[src/rtl/if_id_frontend.sv]
// if_id_frontend: PC register, IF/ID pipeline latch and registered ID/EX
// bubble flag for the 5-stage RISC-V pipeline. The front end resolves the
// hazard unit's PCWrite/Stall/NoOp, the ID-stage branch flush and the
// data-memory stall in fixed priority order.
// Optional build macro: IF_ID_PERF_CNT_EN adds saturating stall, flush and
// freeze event counters.
module if_id_frontend #(
    parameter logic [31:0] RESET_PC  = 32'h00000000,
    parameter logic [31:0] PC_STEP   = 32'd4,
    parameter logic [31:0] NOP_INSTR = 32'h00000013
) (
    input  logic        clk_i,
    input  logic        rst_i,
    input  logic        start_i,
    input  logic        PCWrite_i,
    input  logic        Stall_i,
    input  logic        NoOp_i,
    input  logic        Flush_i,
    input  logic [31:0] BranchTarget_i,
    input  logic        MemStall_i,
    input  logic [31:0] Instr_i,
    output logic [31:0] PC_o,
    output logic [31:0] IFID_PC_o,
    output logic [31:0] IFID_Instr_o,
    output logic        IFID_Valid_o,
    output logic        IDEX_Bubble_o,
`ifdef IF_ID_PERF_CNT_EN
    output logic [31:0] StallCnt_o,
    output logic [31:0] FlushCnt_o,
    output logic [31:0] FreezeCnt_o,
`endif
    output logic [1:0]  State_o
);

    typedef enum logic [1:0] {
        IDLE   = 2'b00,
        RUN    = 2'b01,
        FREEZE = 2'b10
    } state_t;

    state_t state;

    assign State_o = state;

    // Front-end FSM: IDLE waits for start, RUN applies MemStall > Stall > Flush > normal fetch,
    // FREEZE holds everything (including the bubble flag) until the data memory is free.
    always_ff @(posedge clk_i or posedge rst_i) begin
        if (rst_i) begin
            state         <= IDLE;
            PC_o          <= RESET_PC;
            IFID_PC_o     <= 32'h00000000;
            IFID_Instr_o  <= NOP_INSTR;
            IFID_Valid_o  <= 1'b0;
            IDEX_Bubble_o <= 1'b0;
        end else begin
            case (state)
                IDLE: begin
                    if (start_i) begin
                        state <= RUN;
                    end
                end
                RUN: begin
                    if (MemStall_i) begin
                        state <= FREEZE;
                    end else begin
                        IDEX_Bubble_o <= NoOp_i;
                        if (Stall_i) begin
                            // Branch operands are not valid during a load-use stall, so Flush_i is ignored.
                            if (PCWrite_i) begin
                                PC_o <= PC_o + PC_STEP;
                            end
                        end else if (Flush_i) begin
                            PC_o         <= BranchTarget_i;
                            IFID_PC_o    <= PC_o;
                            IFID_Instr_o <= NOP_INSTR;
                            IFID_Valid_o <= 1'b0;
                        end else begin
                            IFID_PC_o    <= PC_o;
                            IFID_Instr_o <= Instr_i;
                            IFID_Valid_o <= 1'b1;
                            if (PCWrite_i) begin
                                PC_o <= PC_o + PC_STEP;
                            end
                        end
                    end
                end
                FREEZE: begin
                    if (!MemStall_i) begin
                        state <= RUN;
                    end
                end
                default: begin
                    state <= IDLE;
                end
            endcase
        end
    end

`ifdef IF_ID_PERF_CNT_EN
    logic run_edge;
    logic stall_take;
    logic flush_take;
    logic freeze_edge;

    assign run_edge    = (state == RUN) && !MemStall_i;
    assign stall_take  = run_edge && Stall_i;
    assign flush_take  = run_edge && !Stall_i && Flush_i;
    assign freeze_edge = (state == FREEZE);

    // Saturating event counters: applied stalls, applied flushes and edges spent frozen.
    always_ff @(posedge clk_i or posedge rst_i) begin
        if (rst_i) begin
            StallCnt_o  <= 32'h00000000;
            FlushCnt_o  <= 32'h00000000;
            FreezeCnt_o <= 32'h00000000;
        end else begin
            if (stall_take && (StallCnt_o != 32'hFFFFFFFF)) begin
                StallCnt_o <= StallCnt_o + 32'd1;
            end
            if (flush_take && (FlushCnt_o != 32'hFFFFFFFF)) begin
                FlushCnt_o <= FlushCnt_o + 32'd1;
            end
            if (freeze_edge && (FreezeCnt_o != 32'hFFFFFFFF)) begin
                FreezeCnt_o <= FreezeCnt_o + 32'd1;
            end
        end
    end
`endif

endmodule

[config.mk]
export PLATFORM = asap7
export DESIGN_NAME = if_id_frontend
export DESIGN_NICKNAME = d
export VERILOG_FILES = /design/src/rtl/if_id_frontend.sv
export SDC_FILE = /design/constraint.sdc
export NUM_CORES = 1
export LEC_CHECK = 0
export ABC_AREA = 1
export BUFFER_PORTS_ARGS = -buffer_cell BUFx2_ASAP7_75t_R
export CAP_MARGIN = 20
export CORE_AREA = 2 2 14.1 14.3
export CORNER = TC
export CTS_CLUSTER_DIAMETER = 20
export DETAILED_ROUTE_END_ITERATION = 12
export DIE_AREA = 0 0 16.1 16.3
export PLACE_DENSITY = 0.93
export SLEW_MARGIN = 20
export SYNTH_ARGS = -nofsm -noshare
export SYNTH_HDL_FRONTEND = slang
export SYNTH_SLANG_ARGS = --single-unit
[constraint.sdc]
# times in ps, capacitances in fF
create_clock -name clk_i -period 905 [get_ports clk_i]
set_clock_uncertainty 15 [all_clocks]
set_input_delay 45.25 -clock clk_i [delete_from_list [all_inputs] [get_ports clk_i]]
set_output_delay 45.25 -clock clk_i [all_outputs]
set_load 2 [all_outputs]
[asap7_excerpts/config.mk]
# Excerpt of asap7/config.mk
# A value set with ?= is a default, which the design's own settings replace.
export DONT_USE_CELLS          = *x1p*_ASAP7* *xp*_ASAP7*
export DONT_USE_CELLS          += SDF* ICG*
export IO_PLACER_H             ?= M4
export IO_PLACER_V             ?= M5
export MIN_ROUTING_LAYER       ?= M2
export MIN_CLK_ROUTING_LAYER   ?= M4
export MAX_ROUTING_LAYER       ?= M7
[asap7_excerpts/tech.lef]
# Excerpt of asap7/lef/asap7_tech_1x_201209.lef
LAYER M1
  TYPE ROUTING ;
  DIRECTION VERTICAL ;
  PITCH 0.036 ;
  WIDTH 0.018 ;
END M1
LAYER M2
  TYPE ROUTING ;
  DIRECTION HORIZONTAL ;
  WIDTH 0.018 ;
  PITCH 0.045 0.036 ;
END M2
LAYER M3
  TYPE ROUTING ;
  DIRECTION VERTICAL ;
  PITCH 0.036 ;
  WIDTH 0.018 ;
END M3
LAYER M4
  TYPE ROUTING ;
  DIRECTION HORIZONTAL ;
  PITCH 0.048 ;
  WIDTH 0.024 ;
END M4
LAYER M5
  TYPE ROUTING ;
  DIRECTION VERTICAL ;
  PITCH 0.048 ;
  WIDTH 0.024 ;
END M5
LAYER M6
  TYPE ROUTING ;
  DIRECTION HORIZONTAL ;
  PITCH 0.064 ;
  WIDTH 0.032 ;
END M6
LAYER M7
  TYPE ROUTING ;
  DIRECTION VERTICAL ;
  PITCH 0.064 ;
  WIDTH 0.032 ;
  TYPE ROUTING ;
  DIRECTION VERTICAL ;
END M7
# Excerpt of asap7/lef/asap7sc7p5t_28_R_1x_220121a.lef
SITE asap7sc7p5t
  CLASS CORE ;
  SIZE 0.054 BY 0.270 ;
END asap7sc7p5t
[asap7_excerpts/setRC.tcl]
# Excerpt of asap7/setRC.tcl
# Resistance in kohm and capacitance in fF, per um of wire. Final timing uses extracted values instead.
set_layer_rc -layer M2 -resistance 4.62311E-02 -capacitance 1.84542E-01
set_layer_rc -layer M3 -resistance 3.63251E-02 -capacitance 1.53955E-01
set_layer_rc -layer M4 -resistance 2.03083E-02 -capacitance 1.89434E-01
set_layer_rc -layer M5 -resistance 1.93005E-02 -capacitance 1.71593E-01
set_layer_rc -layer M6 -resistance 1.18619E-02 -capacitance 1.76146E-01
set_layer_rc -layer M7 -resistance 1.25311E-02 -capacitance 1.47030E-01
set_wire_rc -signal -resistance 3.23151E-02 -capacitance 1.73323E-01
set_wire_rc -clock -resistance 5.13971E-02 -capacitance 1.44549E-01
[asap7_excerpts/cells.lib]
/* Excerpt of the cell library that the flow read, with its values unchanged. It holds, for a
   selection of cell families, the type with the most instances after synthesis of run 1. Some cells
   of the worst setup path after synthesis of run 1 are included. Delay tables are given for some
   arcs of that path. The other tables are samples, cut to their first index points. Units and
   nominal conditions, the same in each file, are given once. Everything else is left out. */
/* asap7/lib/NLDM/asap7sc7p5t_AO_RVT_TT_nldm_211120.lib.gz */
library (asap7sc7p5t_AO_RVT_TT_nldm_211120) {
  delay_model : table_lookup;
  capacitive_load_unit (1,ff);
  leakage_power_unit : "1pW";
  time_unit : "1ps";
  voltage_unit : "1V";
  nom_temperature : 25;
  nom_voltage : 0.7;
  operating_conditions (PVT_0P7V_25C) {
    process : 1;
    temperature : 25;
    voltage : 0.7;
  }
  cell (AO21x1_ASAP7_75t_R) {
    area : 0.08748;
    leakage_power () {
      value : 121.333;
    }
    pin (Y) {
      direction : output;
      function : "(A1 * A2) + (B)";
    }
    pin (A1) {
      direction : input;
      capacitance : 0.556025;
    }
    pin (A2) {
      direction : input;
      capacitance : 0.57002;
    }
    pin (B) {
      direction : input;
      capacitance : 0.570737;
    }
  }
}
/* asap7/lib/NLDM/asap7sc7p5t_INVBUF_RVT_TT_nldm_220122.lib.gz */
library (asap7sc7p5t_INVBUF_RVT_TT_nldm_211120) {
  lu_table_template (delay_template_7x7_x1) {
    variable_1 : input_net_transition;
    variable_2 : total_output_net_capacitance;
  }
  cell (BUFx6f_ASAP7_75t_R) {
    area : 0.1458;
    pin (Y) {
      direction : output;
      function : "A";
      timing () {
        related_pin : "A";
        timing_sense : positive_unate;
        timing_type : combinational;
        cell_rise (delay_template_7x7_x1) {
          index_1 ("5, 10, 20, 40, 80, 160, 320");
          index_2 ("2.88, 5.76, 11.52, 23.04, 46.08, 92.16, 184.32");
          values ( \
            "14.6889, 17.1104, 21.3629, 29.3102, 44.8283, 75.684, 137.297", \
            "16.4199, 18.8364, 23.095, 31.0416, 46.5694, 77.4367, 139.047", \
            "19.7255, 22.1322, 26.3731, 34.3126, 49.7557, 80.5637, 142.182", \
            "24.7103, 27.1907, 31.4782, 39.4574, 54.9336, 85.8037, 147.427", \
            "31.5073, 34.1041, 38.4662, 46.4557, 61.9693, 92.7839, 154.335", \
            "40.4254, 43.3018, 47.886, 55.9021, 71.342, 102.21, 164.215", \
            "51.7087, 55.0676, 60.1395, 68.4044, 83.7605, 114.497, 176.085" \
          );
        }
      }
    }
    pin (A) {
      direction : input;
      capacitance : 1.20287;
    }
  }
  cell (INVx1_ASAP7_75t_R) {
    area : 0.04374;
    leakage_power () {
      value : 51.1588;
    }
    pin (Y) {
      direction : output;
      function : "!A";
    }
    pin (A) {
      direction : input;
      capacitance : 0.619928;
    }
  }
}
/* asap7/lib/NLDM/asap7sc7p5t_SEQ_RVT_TT_nldm_220123.lib */
library (asap7sc7p5t_SEQ_RVT_TT_nldm_220123) {
  lu_table_template (delay_template_7x7) {
    variable_1 : input_net_transition;
    variable_2 : total_output_net_capacitance;
  }
  power_lut_template (passive_power_template_7x1) {
    variable_1 : input_transition_time;
  }
  cell (DFFASRHQNx1_ASAP7_75t_R) {
    area : 0.37908;
    leakage_power () {
      value : 288.555;
    }
    pin (QN) {
      direction : output;
      function : "IQN";
      timing () {
        related_pin : "CLK";
        timing_sense : non_unate;
        timing_type : rising_edge;
        cell_fall (delay_template_7x7) {
          index_1 ("5, 10, 20, 40, 80, 160, 320");
          index_2 ("0.72, 1.44, 2.88, 5.76, 11.52, 23.04, 46.08");
          values ( \
            "52.3163, 58.133, 67.2161, 80.6453, 102.26, 141.037, 216.121", \
            "54.0278, 59.8579, 68.9454, 82.3745, 103.994, 142.767, 217.848", \
            "57.3852, 63.2169, 72.3062, 85.7377, 107.359, 146.133, 221.215", \
            "63.0432, 68.8819, 77.9739, 91.4094, 113.046, 151.79, 226.828", \
            "71.2421, 77.1001, 86.1947, 99.6339, 121.274, 160.028, 235.072", \
            "82.509, 88.3227, 97.4044, 110.844, 132.466, 171.227, 246.26", \
            "97.6352, 103.419, 112.47, 125.896, 147.549, 186.348, 261.403" \
          );
        }
      }
    }
    pin (CLK) {
      direction : input;
      capacitance : 0.462899;
      internal_power () {
        when : "(!D * !RESETN * !SETN * !QN)";
        rise_power (passive_power_template_7x1) {
          index_1 ("5, 10");
          values ( \
            "0.267014, 0.264108" \
          );
        }
      }
    }
    pin (D) {
      direction : input;
      capacitance : 0.561679;
    }
    pin (RESETN) {
      direction : input;
      capacitance : 0.73979;
    }
    pin (SETN) {
      direction : input;
      capacitance : 1.07945;
    }
    ff (IQN,IQNN) {
      clear : "!SETN";
      clocked_on : "CLK";
      next_state : "!D";
      preset : "!RESETN";
    }
  }
}
/* asap7/lib/NLDM/asap7sc7p5t_SIMPLE_RVT_TT_nldm_211120.lib.gz */
library (asap7sc7p5t_SIMPLE_RVT_TT_nldm_211120) {
  lu_table_template (delay_template_7x7_x1) {
    variable_1 : input_net_transition;
    variable_2 : total_output_net_capacitance;
  }
  cell (NOR2x1_ASAP7_75t_R) {
    area : 0.08748;
    leakage_power () {
      value : 82.0628;
    }
    pin (Y) {
      direction : output;
      function : "(!A * !B)";
    }
    pin (A) {
      direction : input;
      capacitance : 1.00136;
    }
    pin (B) {
      direction : input;
      capacitance : 1.01718;
    }
  }
  cell (NOR2x2_ASAP7_75t_R) {
    area : 0.1458;
    pin (Y) {
      direction : output;
      function : "(!A * !B)";
      timing () {
        related_pin : "B";
        timing_sense : negative_unate;
        timing_type : combinational;
        cell_rise (delay_template_7x7_x1) {
          index_1 ("5, 10, 20, 40, 80, 160, 320");
          index_2 ("1.44, 2.88, 5.76, 11.52, 23.04, 46.08, 92.16");
          values ( \
            "8.34589, 11.2507, 17.0118, 28.2723, 50.7796, 95.738, 185.601", \
            "9.89096, 12.8734, 18.6496, 29.9308, 52.5435, 97.4514, 187.264", \
            "12.4282, 16.01, 21.7877, 33.1574, 55.6265, 100.49, 190.381", \
            "15.8227, 20.4957, 27.949, 39.6375, 62.1807, 107.256, 196.874", \
            "20.1114, 26.5314, 36.6688, 52.0416, 75.9927, 120.925, 210.315", \
            "25.5267, 34.1195, 47.5992, 68.4126, 100.217, 147.987, 238.288", \
            "32.1251, 43.3743, 61.5303, 89.5269, 132.023, 196.224, 293.337" \
          );
        }
      }
    }
    pin (A) {
      direction : input;
      capacitance : 1.93079;
    }
    pin (B) {
      direction : input;
      capacitance : 2.05083;
    }
  }
}
---- Word level (Yosys, flattened, before mapping) ----
Index checks and enable logic that the tools add are counted.
cells by class
  add/sub/neg operators ................... 1
  $mul .................................... 0
  div/mod/pow operators ................... 0
  magnitude comparators ................... 0
  eq/ne operators ......................... 5
  shift operators ......................... 0
  muxes and demuxes ....................... 9
  bitwise logic cells ..................... 2
  reduce and logical (&&, ||, !) cells .... 4
operator list
  kind                   count
  $mux 32                4
  $add 32x3->32 const B  1
  $mux 2                 3
  $ne 2x2->1 const B     3
  $pmux 2 s3             1
  $reduce_and 3->1       2
  $eq 2x1->1 const B     1
  $eq 2x2->1 const B     1
  $logic_not 2->1        1
  $not 1->1              2
  $reduce_and 2->1       1
  $mux 1                 1
storage, ports and cells
  flip-flop bits (word level) ............. 100
  bits in latches ......................... 0
  memory bits (writable) .................. 0
  bits in read-only memories .............. 0
  bits of input ports ..................... 72
  output and inout port bits .............. 100
  logic and storage cells ................. 27
  memories kept ........................... 0

---- Logic depth before layout (Yosys ltp) ----
Gate-level depths: netlist of run 1.
  depth in word-level cells ............... 4
  gate-level depth with buffers ........... 9
  depth with buffers taken out ............ 8

---- Worst setup path before layout of run 1 ----
OpenSTA, ideal clock, no wires.
  path type ............................... flip-flop to flip-flop
  start point ............................. register state[0] (netlist: State_o[0])
  end point ............................... register PC_o[16]
  setup time .............................. 19.6 ps
  data arrival time ....................... 243.8 ps
  required time ........................... 870.4 ps
  path slack .............................. 626.6 ps
  stages on the path, launching flop included .. 9
  buffers on the path ..................... 2
  clock period less this slack ............ 278.4 ps
  cells stage by stage .................... DFFASRHQNx1 INVx3 AND3x4 BUFx6f AND2x4 INVx3 BUFx6f OA211x2 NOR2x2
between the ends
  longest elaborated chain between the ends .. 2
RTL lines
  item                        line  source
  from (decl)                 41    state_t state;
  from (signal assigned)      49    state <= IDLE;
  from (signal assigned)      59    state <= RUN;
  from (signal assigned)      64    state <= FREEZE;
  $eq 2x1->1                  56    case (state)
  $reduce_and 2->1 (no line)  -
  to (signal assigned)        70    PC_o <= PC_o + PC_STEP;
  to (signal assigned)        73    PC_o <= BranchTarget_i;
  to (signal assigned)        82    PC_o <= PC_o + PC_STEP;
  to (decl)                   22    output logic [31:0] PC_o,
Every way passes these cells.
A chain may end at the register's enable or synchronous reset.

---- Worst setup path in the final report of run 1 ----
  start point ............................. register state[0] (netlist: State_o[0])
  end point ............................... register IFID_PC_o[26]
between the ends
  longest elaborated chain between the ends .. 2
RTL lines
  item                        line  source
  $eq 2x1->1                  56
  $reduce_and 3->1 (no line)  -
  to (signal assigned)        74    IFID_PC_o <= PC_o;
  to (signal assigned)        78    IFID_PC_o <= PC_o;
  to (decl)                   23    output logic [31:0] IFID_PC_o,
Every way passes these cells.

---- The excerpt's cells in the synthesized netlist of run 1 ----
instances and area
  cell              count  area (µm²)
  INVx1             119    5.205
  DFFASRHQNx1       100    37.908
  NOR2x1            78     6.823
  AO21x1            54     4.724
  NOR2x2            5      0.729
  BUFx6f            3      0.437
  other types (26)  243    26.842
  total             602    82.669

---- Worst setup path after synthesis of run 1, arc by arc ----
OpenSTA, ideal clock, no wires.
start of the path
  path type ............................... flip-flop to flip-flop
  clock arrival at the launching flip-flop .. 0.0 ps
arcs
  cell         timing arc  transitions   input transition (ps)  fanout  load (fF)  arc delay (ps)  arrival at the output (ps)
  DFFASRHQNx1  CLK to QN   rise to fall  0.0                    4       4.00       70.7            70.7
  INVx3        A to Y      fall to rise  45.3                   2       2.99       18.1            88.9
  AND3x4       A to Y      rise to rise  20.5                   1       1.20       27.4            116.2
  BUFx6f       A to Y      rise to rise  11.1                   7       7.01       20.1            136.3
  AND2x4       B to Y      rise to rise  14.6                   9       7.66       27.3            163.6
  INVx3        A to Y      rise to fall  22.3                   3       1.98       9.7             173.3
  BUFx6f       A to Y      fall to fall  10.1                   10      7.49       21.1            194.4
  OA211x2      B to Y      fall to fall  13.2                   1       2.04       39.6            234.0
  NOR2x2       B to Y      fall to rise  17.9                   1       0.56       9.8             243.8
at the end point
  data arrival time ....................... 243.8 ps
  required time ........................... 870.4 ps
  path slack .............................. 626.6 ps

==> results.md, run 1 <==
* Ant. Diodes at 0
* M4 Routed Length at a little under 300 um
* Sequential fraction of the synthesis area at 45.9%
* Cell Rows at 44
* Critical Path End Type: flop
* Reg2reg end: IFID_PC_o[26]$_DFFE_PP0P_
* TNS Setup at 0 ps
* Die Span Y at 16.3 um
* CTS Buf Count at 9
* Clock-pin transition on the worst setup and hold timing paths at 31 ps
* Largest stage delay on the critical path at 82 ps
* CP max FO at between 40 and 50
* Kind of critical path: reg2reg
* Syn. warnings at 1
* Layout Nets at 1,047
* Slowest-stage cell, CP: DFFASRHQNx1
* Power, Total at 670 uW
* Top_reg_cell synth: DFFASRHQNx1
* Setup ws final at slightly below 500 ps
* Initial Utilization at 57.8%
* Register bit total from synthesis at 100
* Filler cells at 693
* # clock sinks at 100
* Post-Syn Area at 82.7 um2
* Via Count at 6,988
* Outcome: complete, no violations
* Share of cells above drive strength 1 at 38.9%
* Area Growth Syn to Fin at 33.8%
* Synth top area share at between 40% and 50%
* First-pass GRT wire length at 3.37 mm
* Antenna Violating Nets Remaining at 0
* Post-CTS Setup Inserts at 0
* Fmax achieved at 2370 MHz
* Via/cell ratio at ~6.5
* Synth Instances at ~600
* CP startpoint kind: flop
* Final Hold Vio Count at 0
* CTS tree: done
* Compound-Gate Fraction of Synth Area at 22.7%
* Adder and majority gate portion of the synthesized area at 0%
* Final setup viols at 0
* Largest net degree at the start of global routing at between 50 and 60
* Drt initial violations at roughly 190
* Die Span X at between 15 and 20 um
* Gp weighted congestion at 0.600
* I/O pin cnt at 172
* Crit-path cells: INVx3 > AND3x4 > NAND2x2 > BUFx3 > BUFx16f > BUFx16f > NOR2x1 > AO21x1
* Tmin final at 421 ps
* R2r startpoint: State_o[0]$_DFFE_PP0P_
* Clock insertion delay at the later pin of the skew report at 67 ps
* Post-synthesis xor/xnor area fraction at 0%
* Die area at 262 um2
* Vias in the first global route at 6,254
* Cell family with most CP delay: buffers and inverters
* Reg2reg setup slack at 484 ps
* Max IR drop VDD at 1570 uV
* H-Tree Level Count at 3
* Leak Pwr at 0.0741 uW
* TritonRoute pass-1 iters at 4
* Critical Path RT at 939 ps
* Area contributors post-synth: DFFASRHQNx1 46%, NOR2x1 8.3%, INVx1 6.3%
* Unrepaired setup endpoints after global routing: no
* CORE AREA at ~140 um2
* All-Layer GR Usage at about 10%
* Post-DR wirelength/cell at 2.05 um
* Reg2reg path depth at 8
* Pwr Density at 6060 nW/um2
* Seq. cell area at 37.9 um2
* Tightest Hold Check Type: in2async
* Syn Area/Cell at 0.137 um2
* Uppermost routed layer: M5
* Worst path most repeated cell: BUFx16f
* DP HPWL at approximately 1.6 mm
* Number of max-cap violations at 0
* Biggest area consumer among synthesized cells: DFFASRHQNx1
* Buffer and inverter count on the worst path at 4
* Post-CTS Resized at 0
* IO buf count at 171
* DRT Wirelength at 2.19 mm
* Tcrit/Tclk final at 46.5%
* DRC violations left at 0
* Synth cell count leaders: 119 x INVx1, 100 x DFFASRHQNx1, 78 x NOR2x1
* Arr. time, crit path at 455 ps
* Post-synthesis async set-or-reset flop share at 100%
* Grt total ovfl at 0
* Most frequent cell after synthesis: INVx1
* Setup WS pre-CTS at roughly 500 ps
* Clock Path Buffers at 2
* Largest family of logic cells by synthesized area: compound AO/OA/AOI/OAI gates
* CTS root buffer: BUFx4
* Routed length on M2 at roughly 770 um
* M3 wire len at 1.03 mm
* Max-slew headroom at 43.3%
* Cell variety after synth at 32
* Multi-input logic area at 36.6 um2
* Worst-margin pin slew at 181 ps
* Number of hold buffers added after CTS at 111
* Simple-gate share of the synthesized area at 21.6%
* Max-slew violations at 0
* Core Util, Final at 77.3%
==> flip-flops by register name, indices dropped and copies added, names as in the netlist <==
signal         flops
IDEX_Bubble_o      1
IFID_Instr_o      32
IFID_PC_o         32
IFID_Valid_o       1
PC_o              32
State_o            2
==> power breakdown <==
part	internal, uW	switching (uW)	total [uW]
Sequential	209	51.7	261
Clock	27.5	46.1	73.6
Combinational	145	191	336
==> routing by layer <==
metal  track usage (%)  vias to the layer above
M7                   0                        -
M6                   0                        0
M5                2.84                        0
M4                3.81                       87
M3                19.9                      589
M2                22.1                     3765
M1                   -                     2547
==> worst max-delay path by stage <==
stage                                 startpoint                            to  slack, ps  cells after the start
after floorplan                            rst_i   IFID_Instr_o[0]$_DFFE_PP1P_        460                      1
after global placement    State_o[0]$_DFFE_PP0P_  IFID_Instr_o[29]$_DFFE_PP0P_        478                      5
after detailed placement                 Flush_i           PC_o[3]$_DFFE_PP0P_        498                      8
after CTS                 State_o[0]$_DFFE_PP0P_     IFID_PC_o[26]$_DFFE_PP0P_        497                      8
after global routing      State_o[0]$_DFFE_PP0P_     IFID_PC_o[26]$_DFFE_PP0P_        476                      8
final                     State_o[0]$_DFFE_PP0P_     IFID_PC_o[26]$_DFFE_PP0P_        484                      8
==> per-stage QoR <==
stage	hold slack (ps)	std cells	instance area, um2
2_1_floorplan	34.2	701	87.0
3_3_place_gp	42.7	935	99.9
3_5_place_dp	43.3	937	101
4_1_cts	0.0740	1064	110
5_1_grt	0.0560	1068	111
6_report	1.84	1068	111
==> logic make-up after synthesis <==
logic type / Yosys count
other: 1
and+or+nand+nor: 182
DFF: 100
buffers and inverters: 155
AOI/OAI and AO/OA: 164
==> tightest hold or removal path: cells and delay by family <==
family	cells	cell delay, ps
buffers and inverters	3	80
==> layout make-up <==
type / count / share of cell area [%]
flip-flops and latches: 100 / 34.3
multi-input cells: 346 / 33.1
repair buffers: 291 / 19.7
inverters: 127 / 5.19
tie cells: 100 / 3.95
well taps: 88 / 2.32
clock buffers: 12 / 1.15
clock inverters: 4 / 0.356
==> layout by cell type, fill, tap and decap left out, types with 3 or more instances in the layout <==
master       Yosys  final
AND2x2          11     11
BUFx4            0      9
AO21x1          54     54
BUFx2           15    288
OR3x1            5      5
NOR3x1           4      4
NOR2x2           5      5
DFFASRHQNx1    100    100
AO22x2          29     29
AOI21x1         25     25
TIEHIx1          1    100
OAI21x1         28     28
BUFx3           10      3
INVx3            3      5
OA21x2           8      8
NAND2x2          5      5
OAI22x1          5      5
AND3x1          10     10
INVx2            5      5
NAND2x1         49     49
AOI22x1          7      7
OA211x2          4      4
INVx1          119    118
NAND3x1         12     12
NOR2x1          78     78
No activity file was read; power rests on OpenSTA's default activity.
==> run 2: changes to the inputs <==
--- a/config.mk
+++ b/config.mk
@@ -5,15 +5,15 @@
 export SDC_FILE = /design/constraint.sdc
 export NUM_CORES = 1
 export LEC_CHECK = 0
-export ABC_AREA = 1
+export ABC_AREA = 0
 export BUFFER_PORTS_ARGS = -buffer_cell BUFx2_ASAP7_75t_R
 export CAP_MARGIN = 20
-export CORE_AREA = 2 2 14.1 14.3
+export CORE_AREA = 2 2 14.8 15
 export CORNER = TC
 export CTS_CLUSTER_DIAMETER = 20
 export DETAILED_ROUTE_END_ITERATION = 12
-export DIE_AREA = 0 0 16.1 16.3
-export PLACE_DENSITY = 0.93
+export DIE_AREA = 0 0 16.8 17
+export PLACE_DENSITY = 0.84
 export SLEW_MARGIN = 20
 export SYNTH_ARGS = -nofsm -noshare
 export SYNTH_HDL_FRONTEND = slang
==> constraint.sdc (replaced) <==
# times in ps, capacitances in fF
create_clock -name clk_i -period 360 [get_ports clk_i]
set_clock_uncertainty 15 [all_clocks]
set_input_delay 18 -clock clk_i [delete_from_list [all_inputs] [get_ports clk_i]]
set_output_delay 18 -clock clk_i [all_outputs]
set_load 2 [all_outputs]
==> run 2 against run 1 <==
  * Clock power rose by 140%
  * Routed wire length rose by 9.6%
  * Core utilization fell by 8.4 points
  * Maximum frequency rose by 19%
  * Synthesized cell count fell by 5.8%
  * Worst setup slack got worse by 480 ps
  * Non-clock buffer count rose by 91
  * Critical endpoint is now PC_o[23]$_DFFE_PP0P_
  * Largest power group unchanged
==> results.md, run 2 <==
* Clock insertion delay at the later pin of the skew report at 67 ps (about the same)
* Die area at 286 um2 (+8.8%)
* Fmax achieved at 2830 MHz (+19%)
* Synth Instances at 567 (-5.8%)
* Area contributors post-synth: DFFASRHQNx1 49%, OA21x2 6.9%, AO21x1 6.6%
* Unrepaired setup endpoints after global routing: no
* Combinational group share of total power at 52.0% (+1.9 points)
* Placed inst area at 96.9 um2 (-3.6%)
* Layout Nets at 1,090 (+4.1%)
* IO buf count at 171 (unchanged)
* Clk network pwr share at 11.0% (about the same)
* Switching Share at 38.4% (-4.7 points)
* DP HPWL at 1.59 mm (+0.25%)
* Tcrit/Tclk final at 98.2% (+52 points)
* Share of cells above drive strength 1 at 46.2% (+7.4 points)
* Initial Utilization at 47.6% (-10 points)
* Post-synthesis async set-or-reset flop share at 100% (unchanged)
* Tightest Hold Check Type: in2reg
* TNS Setup at 0 ps (unchanged)
* Slowest-stage cell, CP: OR5x1
* M3 usage at 20.0% (+0.18 points)
* Synth cell count leaders: 112 x INVx1, 100 x DFFASRHQNx1, 58 x AO21x1
* Post-DR wirelength/cell at 2.14 um (+4.8%)
* Largest regs: IFID_Instr_o: 32 flops, IFID_PC_o: 32 flops, PC_o: 32 flops
* Power, Total at 1620 uW (+140%)
* CP max FO at 7 (-83%)
* Fin area at 111 um2 (+0.73%)
* Cell Rows at 47 (+6.8%)
* Top_reg_cell synth: DFFASRHQNx1
* Worst path most repeated cell: OR5x1
* Syn Area/Cell at 0.136 um2 (-1.1%)
* Post-Syn Area at 77.0 um2 (-6.9%)
* CORE AREA at 162 um2 (+13%)
* Die Span X at 16.8 um (+4.3%)
* Seq. cell area at 37.9 um2 (unchanged)
* Pint at 997 uW (+160%)
* Area Growth Syn to Fin at 44.7%
* Gp weighted congestion at 0.602 (+0.40%)
* Outcome: complete, no violations
* All-Layer GR Usage at 9.80% (-0.17 points)
* # clock sinks at 100 (unchanged)
* Worst-margin pin slew at 188 ps (+6.28 ps)
* Filler cells at 764 (+10%)
* CTS root buffer: BUFx4
* Reg2reg setup slack at 6 ps (-477 ps)
* Crit-path cells: OR5x1 > OR5x1 > OR4x1 > OA33x2 > BUFx2 > OAI22x1
* Cell variety after synth at 31 (-3.1%)
* Via Count at 7,475 (+7.0%)
* Critical Path RT at 390 ps (-549 ps)
* Reg2reg end: PC_o[23]$_DFFE_PP0P_
* Multi-input logic area at 31.0 um2 (-15%)
* Core Util, Final at 68.9% (-8.4 points)
* CP startpoint kind: flop
* Drt initial violations at 241 (+26%)
* Syn. warnings at 1 (unchanged)
* Clock Path Buffers at 2 (unchanged)
* H-Tree Level Count at 3 (unchanged)
* DRT Wirelength at 2.39 mm (+9.6%)
* Buffer and inverter count on the worst path at 1 (-3)
* CTS tree: done
* DRC violations left at 0 (unchanged)
* Sequential power share at 37.0% (-1.9 points)
* Psw at 621 uW (+120%)
* Synth top area share at 49.2% (+3.4 points)
* Antenna Violating Nets Remaining at 0 (unchanged)
* Max IR drop VDD at 3490 uV (+120%)
* Register bit total from synthesis at 100 (unchanged)
* Ant. Diodes at 0 (unchanged)
* Commonest cells after routing, fill and taps aside: 351 x BUFx2, 111 x INVx1, 100 x DFFASRHQNx1, 100 x TIEHIx1, 58 x AO21x1
* M4 global-route usage at 4.32% (+0.51 points)
* CTS Buf Count at 9 (unchanged)
* Max-slew violations at 0 (unchanged)
* Final Hold Vio Count at 0 (unchanged)
* First-pass GRT wire length at 3.60 mm (+6.6%)
* Die Span Y at 17 um (+4.3%)
* Most frequent cell after synthesis: INVx1
* Kind of critical path: reg2reg
* Pwr Density at 14,500 nW/um2 (+140%)
* Via/cell ratio at 6.69 (+2.3%)
* I/O pin cnt at 172 (unchanged)
* Leak Pwr at 0.0821 uW (+11%)
* Grt total ovfl at 0 (unchanged)
* Biggest area consumer among synthesized cells: DFFASRHQNx1
* Final setup viols at 0 (unchanged)
* Hold Crit Endpoint: PC_o[29]$_DFFE_PP0P_
* Largest net degree at the start of global routing at 98 (+78%)
* Commonest non-fill, non-tap cell in the layout: BUFx2
* Clock-pin transition on the worst setup and hold timing paths at 27 ps (-4 ps)
* Arr. time, crit path at 384 ps (-72 ps)
* TritonRoute pass-1 iters at 4 (unchanged)
* Post-CTS Setup Inserts at 0 (unchanged)
* HP Start: Flush_i
* Vias in the first global route at 6,740 (+7.8%)
* Sequential fraction of the synthesis area at 49.2% (+3.4 points)
* Tmin final at 354 ps (-67.6 ps)
* Max-slew headroom at 41.4% (-2.0 points)
* Gr busiest metal: M2
* Number of max-cap violations at 0 (unchanged)
* GRT M2 Usage at 20.7% (-1.4 points)
* Reg2reg path depth at 6 (-2)
* Critical Path End Type: flop
* R2r startpoint: PC_o[8]$_DFFE_PP0P_
* Largest stage delay on the critical path at 72 ps (-10 ps)
* Hold depth at 4
* Cell family with most CP delay: simple AND/OR/NAND/NOR gates
## run 2: cell count changes in the layout (fill, tap and decap cells not counted), sizes merged, moves of 18 or more
cell,delta
AND3,+29
AO22,-24
AOI21,-20
BUF,+94
INV,-18
NOR2,-76
OA21,+44
OAI21,-20
## run 2: what timing repair did
action	4_1_cts	5_1_grt
endpoints found under the hold margin	122	5
resized for setup	0	0
hold buffers	171	5
## run 2: logic make-up after synthesis
| logic type | after synthesis | share of synthesized area (%) |
|---|---|---|
| AOI/OAI and AO/OA | 156 | 20.9 |
| xor gates and xnor gates | 2 | 0.417 |
| buffers and inverters | 153 | 10.5 |
| DFF | 100 | 49.2 |
| other | 1 | 0.0568 |
| and+or+nand+nor | 155 | 19.0 |
## run 2: power groups by stage
stage | clock (uW) | sequential (uW) | combinational, uW
final | 178 | 598 | 841
after global routing | 189 | 605 | 878
after CTS | 181 | 597 | 833
after detailed placement | 0 | 607 | 790
after global placement | 0 | 603 | 785
after floorplan | 0 | 614 | 495
## run 2: metal layers
layer,vias up,share of wire (%),wire [um]
M1,2710,-,-
M2,3919,33,782
M3,753,48,1140
M4,91,16,376
M5,2,4.0,95
M6,0,0.042,1
M7,-,0,0
## run 2: worst max path at each step
stage / endpoint / start / cells past startpoint
after global placement: PC_o[30]$_DFFE_PP0P_ / PC_o[7]$_DFFE_PP0P_ / 6
after global routing: PC_o[23]$_DFFE_PP0P_ / PC_o[8]$_DFFE_PP0P_ / 6
after detailed placement: PC_o[30]$_DFFE_PP0P_ / PC_o[7]$_DFFE_PP0P_ / 6
final: PC_o[23]$_DFFE_PP0P_ / PC_o[8]$_DFFE_PP0P_ / 6
after floorplan: PC_o[28]$_DFFE_PP0P_ / PC_o[8]$_DFFE_PP0P_ / 8
after CTS: PC_o[23]$_DFFE_PP0P_ / PC_o[8]$_DFFE_PP0P_ / 6
## run 2: cell type report
type / instances / area share, %
clock inverters: 1 / 0.0654
inverters: 112 / 4.42
well taps: 94 / 2.46
multi-input cells: 313 / 27.8
flip-flops and latches: 100 / 34.0
repair buffers: 382 / 25.9
tie cells: 100 / 3.93
clock buffers: 15 / 1.40
## run 2: worst reg2reg max path, stage by stage, from the launching register on
cell and delay [ps]:
DFFASRHQNx1 69, OR5x1 55, OR5x1 72, OR4x1 50, OA33x2 38, BUFx2 21
OAI22x1 14
## run 2: through the flow
| step | setup slack [ps] | hold slack (ps) | std cells |
|---|---|---|---|
| 4_1_cts | 12.0 | 0.0930 | 1112 |
| 3_5_place_dp | 26.3 | 30.5 | 925 |
| 6_report | 6.37 | 1.53 | 1117 |
| 2_1_floorplan | 3.94 | 9.78 | 666 |
| 5_1_grt | 3.70 | 0.431 | 1117 |
| 3_3_place_gp | 31.1 | 30.5 | 925 |
==> run 3: changes to the inputs <==
--- a/config.mk
+++ b/config.mk
@@ -14,6 +14,7 @@
 export DETAILED_ROUTE_END_ITERATION = 12
 export DIE_AREA = 0 0 16.8 17
 export PLACE_DENSITY = 0.84
+export REMOVE_ABC_BUFFERS = 1
 export SLEW_MARGIN = 20
 export SYNTH_ARGS = -nofsm -noshare
 export SYNTH_HDL_FRONTEND = slang
==> run 3 against run 2 <==
  * Core utilization decreased by 0.50 points
  * Clock power down 12%
  * Sequential power about the same
  * Total power down 1.9%
  * Critical path type unchanged
==> results.md, run 3 (synthesis gave the netlist of run 2 again) <==
* Post-DR wirelength/cell at 2.16 um (+0.62%)
* Largest regs: IFID_Instr_o: 32 flops, IFID_PC_o: 32 flops, PC_o: 32 flops
* Arr. time, crit path at 381 ps (-3 ps)
* Leak Pwr at 0.0805 uW (-1.9%)
* CTS root buffer: BUFx4
* Share of cells above drive strength 1 at 46.0% (-0.26 points)
* Worst-margin pin slew at 165 ps (-22.6 ps)
* Max-slew headroom at 48.4% (+7.0 points)
* Reg2reg setup slack at 10 ps (+3 ps)
* Setup ws final at 9.50 ps (+3.13 ps)
* Area Growth Syn to Fin at 43.6%
* Ant. Diodes at 0 (unchanged)
* TritonRoute pass-1 iters at 4 (unchanged)
* Grt total ovfl at 0 (unchanged)
* Hold slack at 2.62 ps (+1.10 ps)
* Kind of critical path: reg2reg
* Tmin final at 350 ps (-3.13 ps)
* Pwr Density at 14,300 nW/um2 (-1.2%)
* Setup WS pre-CTS at 24.8 ps (-1.50 ps)
* Routed length on M2 at 787 um (+0.64%)
* IO buf count at 171 (unchanged)
* Final Hold Vio Count at 0 (unchanged)
* CTS tree: done
* Number of max-cap violations at 0 (unchanged)
* First-pass GRT wire length at 3.67 mm (+2.2%)
* Clock Path Buffers at 2 (unchanged)
* Max IR drop VDD at 3530 uV (+1.0%)
* Fmax achieved at 2850 MHz (+0.89%)
* CTS Buf Count at 9 (unchanged)
* Initial Utilization at 47.6% (unchanged)
* Via Count at 7,469 (-0.080%)
* Unrepaired setup endpoints after global routing: no
* Post-CTS Resized at 0 (unchanged)
* Worst setup path startpoint: PC_o[8]$_DFFE_PP0P_
* # clock sinks at 100 (unchanged)
* I/O pin cnt at 172 (unchanged)
* Layout Nets at 1,088 (-0.18%)
* CP Capture Point: PC_o[23]$_DFFE_PP0P_
* Gp weighted congestion at 0.602 (about the same)
* Reg2reg end: PC_o[23]$_DFFE_PP0P_
* Multi-input logic area at 31.0 um2 (unchanged)
* Crit-path cells: OR5x1 > OR5x1 > OR4x1 > OA33x2 > BUFx2 > OAI22x1
* DRT Wirelength at 2.40 mm (+0.17%)
* R2r startpoint: PC_o[8]$_DFFE_PP0P_
* Final setup viols at 0 (unchanged)
* Worst path most repeated cell: OR5x1
* CP startpoint kind: flop
* Antenna Violating Nets Remaining at 0 (unchanged)
* Slowest-stage cell, CP: OR5x1
* M4 Routed Length at 389 um (+3.5%)
* H-Tree Level Count at 3 (unchanged)
* Die Span X at 16.8 um (unchanged)
* Clock insertion delay at the later pin of the skew report at 66 ps (about the same)
* Commonest non-fill, non-tap cell in the layout: BUFx2
* Tightest Hold Check Type: in2reg
* CP max FO at 7 (unchanged)
* Largest stage delay on the critical path at 72 ps (about the same)
* Outcome: complete, no violations
* CORE AREA at 162 um2 (unchanged)
* All-Layer GR Usage at 9.99% (+0.18 points)
* Seq. cell area at 37.9 um2 (unchanged)
* Vias in the first global route at 6,867 (+1.9%)
* Via/cell ratio at 6.72 (+0.37%)
* Filler cells at 798 (+4.5%)
* Reg2reg path depth at 6 (unchanged)
* Largest net degree at the start of global routing at 64 (-35%)
* Tcrit/Tclk final at 97.4% (-0.87 points)
* Cell Rows at 47 (unchanged)
* DRC violations left at 0 (unchanged)
* Commonest cells after routing, fill and taps aside: 350 x BUFx2, 111 x INVx1, 100 x DFFASRHQNx1, 100 x TIEHIx1, 58 x AO21x1
* Critical Path End Type: flop
* Die area at 286 um2 (unchanged)
* Drt initial violations at 183 (-24%)
* DP HPWL at 1.60 mm (+0.50%)
* M3 wire len at 1.11 mm (-2.3%)
* Die Span Y at 17 um (unchanged)
* Max-slew violations at 0 (unchanged)
* Critical Path RT at 390 ps (about the same)
* Clock-pin transition on the worst setup and hold timing paths at 26 ps (about the same)
==> run 3: cell types whose count changed in the layout (fill, tap and decap cells not counted) <==
cell,before,now
BUFx3,29,31
BUFx8,2,0
BUFx2,351,350
BUFx6f,4,2
BUFx10,2,1
INVx3,2,1
==> run 3: timing repair <==
| action | CTS | global route |
|---|---|---|
| setup buffers | 0 | 0 |
| hold buffers | 171 | 4 |
| hold endpoints to repair | 106 | 4 |
==> run 3: stage by stage <==
stage | setup TNS [ps] | area (um2) | util [%] | std cells | power, uW
4_1_cts | 0 | 110 | 68.2 | 1108 | 1580
3_3_place_gp | 0 | 96.6 | 59.7 | 924 | 1380
2_1_floorplan | -11753 | 78.2 | - | 625 | 1090
3_5_place_dp | 0 | 96.6 | 59.7 | 924 | 1390
5_1_grt | 0 | 111 | 68.4 | 1112 | 1640
6_report | 0 | 111 | 68.4 | 1112 | 1590
==> run 3: worst min path at each step <==
stage,cells after the start,startpoint,endpoint,slack [ps]
floorplan,1,MemStall_i,State_o[1]$_DFFE_PP0P_,10
global placement,2,NoOp_i,IDEX_Bubble_o$_DFFE_PP0P_,30
detailed placement,2,NoOp_i,IDEX_Bubble_o$_DFFE_PP0P_,31
CTS,5,Instr_i[23],IFID_Instr_o[23]$_DFFE_PP0P_,0.03
global route,4,BranchTarget_i[21],PC_o[21]$_DFFE_PP0P_,0.3
finish,4,BranchTarget_i[21],PC_o[21]$_DFFE_PP0P_,3
==> run 3: layout make-up <==
type | instances | area share (%)
repair buffers | 380 | 25.7
inverters | 112 | 4.46
clock buffers | 13 | 1.09
well taps | 94 | 2.48
tie cells | 100 | 3.96
flip-flops and latches | 100 | 34.3
multi-input cells | 313 | 28.0
==> run 3: critical path: cells and delay by family (launching register included) <==
kind	cells	cell delay, ps
simple gates	3	174
flops	1	68
compound gates	2	51
buf+inv	1	21
==> run 3: metal layers <==
metal / vias up / track usage [%] / part of all wire (%)
M7: - / 0 / 0
M6: 0 / 0 / 0
M5: 0 / 2.98 / 4.5
M4: 97 / 3.81 / 16
M3: 786 / 19.8 / 46
M2: 3883 / 22.2 / 33
M1: 2703 / - / -
==> run 3: where the power goes <==
group	internal [uW]	switching (uW)
sequential	520	77.6
combinational	395	438
clock	56.3	100
total	971	615
